<file path="src/rtl/softmax_max_sub.sv">
// rtl/softmax_max_sub.sv - row-buffered max subtraction feeding the PWL exp approximator
module softmax_max_sub #(
   parameter int M       = 4,
   parameter int N       = 8,
   parameter int ROW_LEN = 16,
   parameter int PWL_LAT = 5
) (
   input  logic             i_clk,
   input  logic             i_rst,
   input  logic             i_in_valid,
   output logic             o_in_ready,
   input  logic [M+N-1:0]   i_in_data,
   input  logic             i_in_last,
   output logic             o_out_valid,
   output logic [M+N-1:0]   o_out_data,
   output logic             o_out_last,
   output logic             o_pwl_valid,
   output logic             o_pwl_last,
   output logic [M+N-1:0]   o_row_max,
   output logic             o_len_err
);

   localparam int W  = M + N;
   localparam int PW = $clog2(ROW_LEN);
   localparam logic [PW-1:0] LAST_SLOT = PW'(ROW_LEN - 1);

   typedef enum logic {S_LOAD, S_DRAIN} state_t;

   state_t              r_state;
   logic [PW-1:0]       r_wr_ptr;
   logic [PW-1:0]       r_rd_ptr;
   logic [PW-1:0]       r_last_idx;   // index of the final element, i.e. len-1
   logic [W-1:0]        r_buf [ROW_LEN];
   logic [W-1:0]        r_row_max;
   logic [W-1:0]        r_out_data;
   logic                r_out_valid;
   logic                r_out_last;
   logic                r_len_err;
   logic [PWL_LAT-1:0]  r_pwl_valid_sr;
   logic [PWL_LAT-1:0]  r_pwl_last_sr;

   logic                w_xfer;
   logic [W-1:0]        w_rd_elem;
   logic [W:0]          w_diff;
   logic [W-1:0]        w_sat;

   assign w_xfer    = i_in_valid && (r_state == S_LOAD);
   assign w_rd_elem = r_buf[r_rd_ptr];

   // x - max in W+1 bits; it is never positive, so the only overflow is below -2^(W-1)
   always_comb begin
      w_diff = {w_rd_elem[W-1], w_rd_elem} - {r_row_max[W-1], r_row_max};
      w_sat  = w_diff[W-1:0];
      if (w_diff[W] != w_diff[W-1]) begin
         w_sat = {1'b1, {(W-1){1'b0}}};
      end
   end

   // Row storage; contents need no reset since the pointers gate every read
   always_ff @(posedge i_clk) begin
      if (w_xfer) begin
         r_buf[r_wr_ptr] <= i_in_data;
      end
   end

   // LOAD/DRAIN control with row max tracking and registered stream outputs
   always_ff @(posedge i_clk) begin
      if (i_rst) begin
         r_state     <= S_LOAD;
         r_wr_ptr    <= '0;
         r_rd_ptr    <= '0;
         r_last_idx  <= '0;
         r_row_max   <= '0;
         r_len_err   <= 1'b0;
         r_out_valid <= 1'b0;
         r_out_data  <= '0;
         r_out_last  <= 1'b0;
      end else begin
         r_out_valid <= 1'b0;
         r_out_last  <= 1'b0;
         r_out_data  <= '0;
         case (r_state)
            S_LOAD: begin
               if (w_xfer) begin
                  // first element of a row replaces the previous row's max outright
                  if ((r_wr_ptr == '0) || ($signed(i_in_data) > $signed(r_row_max))) begin
                     r_row_max <= i_in_data;
                  end
                  if (i_in_last || (r_wr_ptr == LAST_SLOT)) begin
                     r_state    <= S_DRAIN;
                     r_last_idx <= r_wr_ptr;
                     r_wr_ptr   <= '0;
                     r_rd_ptr   <= '0;
                     if (!i_in_last) begin
                        r_len_err <= 1'b1;
                     end
                  end else begin
                     r_wr_ptr <= r_wr_ptr + 1'b1;
                  end
               end
            end
            S_DRAIN: begin
               r_out_valid <= 1'b1;
               r_out_data  <= w_sat;
               r_out_last  <= (r_rd_ptr == r_last_idx);
               if (r_rd_ptr == r_last_idx) begin
                  r_state  <= S_LOAD;
                  r_rd_ptr <= '0;
               end else begin
                  r_rd_ptr <= r_rd_ptr + 1'b1;
               end
            end
            default: begin
               r_state <= S_LOAD;
            end
         endcase
      end
   end

   // Shadow of the PWL pipeline so downstream can qualify y_out
   always_ff @(posedge i_clk) begin
      if (i_rst) begin
         r_pwl_valid_sr <= '0;
         r_pwl_last_sr  <= '0;
      end else begin
         for (int i = PWL_LAT - 1; i > 0; i--) begin
            r_pwl_valid_sr[i] <= r_pwl_valid_sr[i-1];
            r_pwl_last_sr[i]  <= r_pwl_last_sr[i-1];
         end
         r_pwl_valid_sr[0] <= r_out_valid;
         r_pwl_last_sr[0]  <= r_out_last;
      end
   end

   assign o_in_ready  = (r_state == S_LOAD);
   assign o_out_valid = r_out_valid;
   assign o_out_data  = r_out_data;
   assign o_out_last  = r_out_last;
   assign o_pwl_valid = r_pwl_valid_sr[PWL_LAT-1];
   assign o_pwl_last  = r_pwl_last_sr[PWL_LAT-1];
   assign o_row_max   = r_row_max;
   assign o_len_err   = r_len_err;

endmodule

</file>
<file path="config.mk">
export PLATFORM = asap7
export DESIGN_NAME = softmax_max_sub
export DESIGN_NICKNAME = d
export VERILOG_FILES = /design/src/rtl/softmax_max_sub.sv
export SDC_FILE = /design/constraint.sdc
export NUM_CORES = 1
export LEC_CHECK = 0
export BUFFER_PORTS_ARGS = -buffer_cell BUFx2_ASAP7_75t_R
export CAP_MARGIN = 10
export CELL_PAD_IN_SITES_DETAIL_PLACEMENT = 1
export CELL_PAD_IN_SITES_GLOBAL_PLACEMENT = 1
export CORE_MARGIN = 1.5
export CORE_UTILIZATION = 45
export CORNER = BC
export CTS_CLUSTER_SIZE = 20
export DETAILED_ROUTE_END_ITERATION = 8
export PLACE_DENSITY_LB_ADDON = 0.25
export SLEW_MARGIN = 20
export SYNTH_ARGS = -nofsm -noshare
export SYNTH_HDL_FRONTEND = slang
export SYNTH_SLANG_ARGS = --single-unit
</file>
<file path="constraint.sdc">
# times in ps, capacitances in fF
create_clock -name i_clk -period 365 [get_ports i_clk]
set_clock_uncertainty 20 [all_clocks]
set_input_delay 73 -clock i_clk [delete_from_list [all_inputs] [get_ports i_clk]]
set_output_delay 73 -clock i_clk [all_outputs]
set_load 5 [all_outputs]
</file>
[Word-level counts from Yosys, hierarchy flattened]
Memory sizes are Yosys's and may differ from the RTL's. A register that Yosys moved wholly into a read port is not among the register bits.
Index checks and enable logic that the tools add are counted.
Cells by class
  add/subtract/negate cells: 3
  order comparisons: 1
  equality and inequality tests: 5
  mux-type cells: 15
  bitwise gates (word level): 2
  reduce and logical (&&, ||, !) cells: 11
Operators with widths (number)
  two-way mux 4 bit: 6
  subtractor 12 x 12 -> 13 bit: 1
  > comparator 12 bit: 1
  two-way mux 12 bit: 1
  adder 4 x 1 -> 4 bit, second input constant: 2
  one-hot mux 4 bit (2 select lines): 1
  two-way mux 1 bit: 6
  AND reduction 3 bit: 2
  equality test 4 bit: 1
  equality test 4 bit, second input constant: 1
  zero test 4 bit: 1
  inequality test 2 x 1 -> 1 bit, second input constant: 2
  AND reduction 2 bit: 2
  AND reduction 4 bit: 1
  OR reduction 3 bit: 1
  logical OR 1 bit: 2
  inverter 1 bit: 2
  one-hot mux 1 bit (2 select lines): 1
  OR reduction 2 bit: 1
  logical AND 1 bit: 1
  inequality test 1 bit: 1
Storage, ports and cells
  register bits after elaboration: 50
  RAM bits: 192
  input bits: 16
  output and inout port bits: 30
  memories kept: 1
Memories
  r_buf: depth 16, bits a word 12, read ports 1, clocked after memory_dff 1, write ports 1, line 33  | logic [W-1:0] r_buf [ROW_LEN];

[Logic depth before layout (Yosys ltp)]
  word-level depth: 7
  depth in mapped cells: 16
  depth with buffers taken out: 13

[Worst setup path after synthesis]
OpenSTA, ideal clock, no wires.
  path kind: register to register
  from: register with a tool-made name
  to: register r_out_data[4] (netlist: o_out_data[4])
  library setup time: 15.2 ps
  arrival: 357.8 ps
  data required time: 329.8 ps
  slack: -28.0 ps
  stages on the path, launching flop included: 17
  buffers on the path: 3
  clock period less this slack: 393.0 ps
  cell sequence: DFFHQNx1 > INVx1 > BUFx2 > BUFx2 > AO21x1 > AOI21x1 > AND3x1 > OR3x1 > INVx1 > FAx1 > AO21x1 > MAJx2 > AO32x1 > OA21x2 > NOR3x1 > BUFx2 > OA211x2
RTL lines
  end signal, assigned: line 104  | r_out_data <= w_sat;
  end, declared: line 35  | logic [W-1:0] r_out_data;

==> out/qor.txt <==
status - finished with violations
failing checks - setup timing
Tot Pwr - 2.86 mW
WS Path Type - reg2reg
Max FO, Critical Path - 12
die width - 22.8 um
min-delay worst type - in2reg
flops & latches, synth - 246
slowest cell on the critical path - DFFHQNx2
P per Cell Area - 14,900 mW/mm^2
Post-synth ARST share - 0%
Cell Area, Synth - 176 um^2
gr usage total - 9.23%
share of the synthesized area in the top cell type - 40.6%
DPL Wire Length - 2910 um
Top FF cell, synth - DFFHQNx1
pre-CTS setup slack - -4.38 ps
vias in the first global route - 11,035
1st-pass router iterations - 4
via-per-instance ratio - 7.63
sequential element share of the synthesized area - 40.6%
Commonest cells post-synth - DFFHQNx1, NAND2x1, OA21x2, AO21x1, BUFx2
Max Buffers Root-to-Sink - 3
via count - 12,134
P_leak - 136 nW
Reg clk slew, reported paths - 12 ps
Congestion Overflow GR - 0
# nets final - 1,443
Worst setup SP type - flip-flop
final worst slack - -0.162 ps
Initial Util - 45.9%
# diodes - 0
maxcap violations - 0
IO Port Bufs - 45
Netlist cell types - 44
CTS H-tree depth - 1
fin util - 50.1%
number of cells produced by synthesis - 1,365
Yosys top cell by area - DFFHQNx1
Worst Path Buf+Inv - 3
Worst EP arrival - 410 ps
Die Y-Extent - 22.8 um
Worst EP required - 410 ps
DRC viols - 0
clock sinks - 246
count leader, synth - DFFHQNx1
Die ar. - 520 um^2
M4 WL - 303 um
Skew-Pair Late Insertion Delay - 78 ps
first-pass GRT wire length - 6230 um
actual slew at the worst max-slew pin - 94.2 ps
CTS root buf - BUFx4
number of DRC markers in iteration 0 - 250
total CTS buffers - 29
Mapped Nets - 1,382
Avg Inst Size Synth - 0.129 um^2
routed length on M3 - 1980 um
CP cell instances - BUFx6f, BUFx3, BUFx6f, AND2x2, AO21x1, AO22x1, OR3x1, AND2x2, XNOR2x2, AO32x1, OA21x2, OA21x2, OA211x2
period utilization - 100%
Rows - 72
wire length per cell - 2.58 um
Largest delay share family, worst path - compound AO/OA/AOI/OAI gates
share of cells above drive strength 1 - 39.1%
WL M2 - 1760 um
area growth from synthesis to layout - 9.03%
Pins Over Slew Limit - 0
FMAX - 2740 MHz
largest net degree at the start of global routing - 28
ANT nets after route - 0
fin crit period - 365 ps
top cells by area in the synthesized netlist - DFFHQNx1, NAND2x1, OA21x2
CP peak stage delay - 53 ps
maximum VDD drop - 0.00414 V
GPL Wtd Cong - 0.601
Slew HR - 70.6%
Syn. warnings - 1
RSZ-0062 raised after global routing - true
Total Wirelength - 4110 um
Total Neg Setup Slack - -0.162 ps
Final Hold Fails - 0
CTS tree - built
Setup Viol. Count Final - 1
io pins - 46
Core Region - 384 um^2
Worst setup EP type - flip-flop
==> kinds of logic after synthesis <==
kind of cell	count (synthesis)	synth area share, %
XOR/XNOR	23	2.09
buffers and inverters	206	7.39
adder cells (fa/ha/maj)	4	0.339
AND/OR/NAND/NOR	457	23.2
flip-flops	246	40.6
AO/OA/AOI/OAI	429	26.3
==> placed cells by master, fill, tap and decap left out, drive strengths merged, types with 4 or more instances in the layout <==
cell type | synthesis | final
AO21 | 130 | 130
INV | 87 | 88
OR2 | 13 | 13
BUF | 119 | 198
AND3 | 27 | 27
OR3 | 21 | 21
OA211 | 65 | 65
NOR2 | 75 | 75
XOR2 | 6 | 6
OA22 | 5 | 5
DFFHQN | 246 | 246
AND2 | 84 | 84
NAND2 | 211 | 211
OA33 | 6 | 6
AOI211 | 5 | 5
AOI22 | 20 | 20
AOI21 | 11 | 11
AO22 | 7 | 7
NAND3 | 7 | 7
AND4 | 9 | 9
OAI21 | 6 | 6
OR4 | 4 | 4
AO32 | 6 | 6
XNOR2 | 17 | 17
OA21 | 153 | 154
==> through the flow <==
step	hold slack [ps]	instances	cell area [um^2]
after floorplan	12.8	1365	177
after global placement	12.9	1523	183
after detailed placement	13.4	1523	183
after CTS	5.04	1578	191
after global routing	2.89	1591	192
final	8.69	1591	192
==> timing repair <==
action,CTS,global route
hold endpoints to repair,3,0
pin swaps,1,8
gates cloned,0,4
hold buffers,3,0
endpoints found under the setup margin,1,12
setup buffers,0,9
resized for setup,1,10
==> power breakdown <==
group          total [mW]  internal [mW]  leakage, nW  switching [mW]
combinational       0.743          0.417         95.6           0.326
clock               0.843          0.471         5.90           0.371
sequential           1.28           1.19         34.4          0.0910
==> layer usage <==
layer,up-vias,share of wire [%],global-route usage (%)
M1,4714,-,-
M2,6849,43,22.9
M3,507,48,18.8
M4,64,7.4,1.67
M5,0,1.5,1.38
M6,0,0,0
M7,-,0,0
==> layout make-up <==
| cell class | count | area [um^2] |
|---|---|---|
| clock inverter | 1 | 0.0729 |
| multi-input combinational | 915 | 92.1 |
| sequential | 246 | 71.7 |
| timing repair buffer | 147 | 13.3 |
| tap | 144 | 4.20 |
| clock buffer | 51 | 7.14 |
| fill | 2502 | 192 |
| inverter | 87 | 3.86 |
==> path summary, 6_finish.rpt <==
path	cells past startpoint	endpoint	startpoint	slack (ps)
min reg2reg	1	r_pwl_valid_sr[2]	r_pwl_valid_sr[1]	12
max reg2reg	13	o_out_data[9]	flip-flop	-0.2
min	2	r_rd_ptr[0]	i_rst	9
max	13	o_out_data[9]	flip-flop	-0.2
==> state kept, by name (all words and copies together), names as in the netlist, named ones only <==
signal	count
o_len_err	1
o_out_data	12
o_out_last	1
o_out_valid	1
o_row_max	12
r_buf	192
r_last_idx	4
r_pwl_last_sr	5
r_pwl_valid_sr	5
r_rd_ptr	4
r_state	1
r_wr_ptr	4
Note: power is estimated with default switching activity, not from simulation.
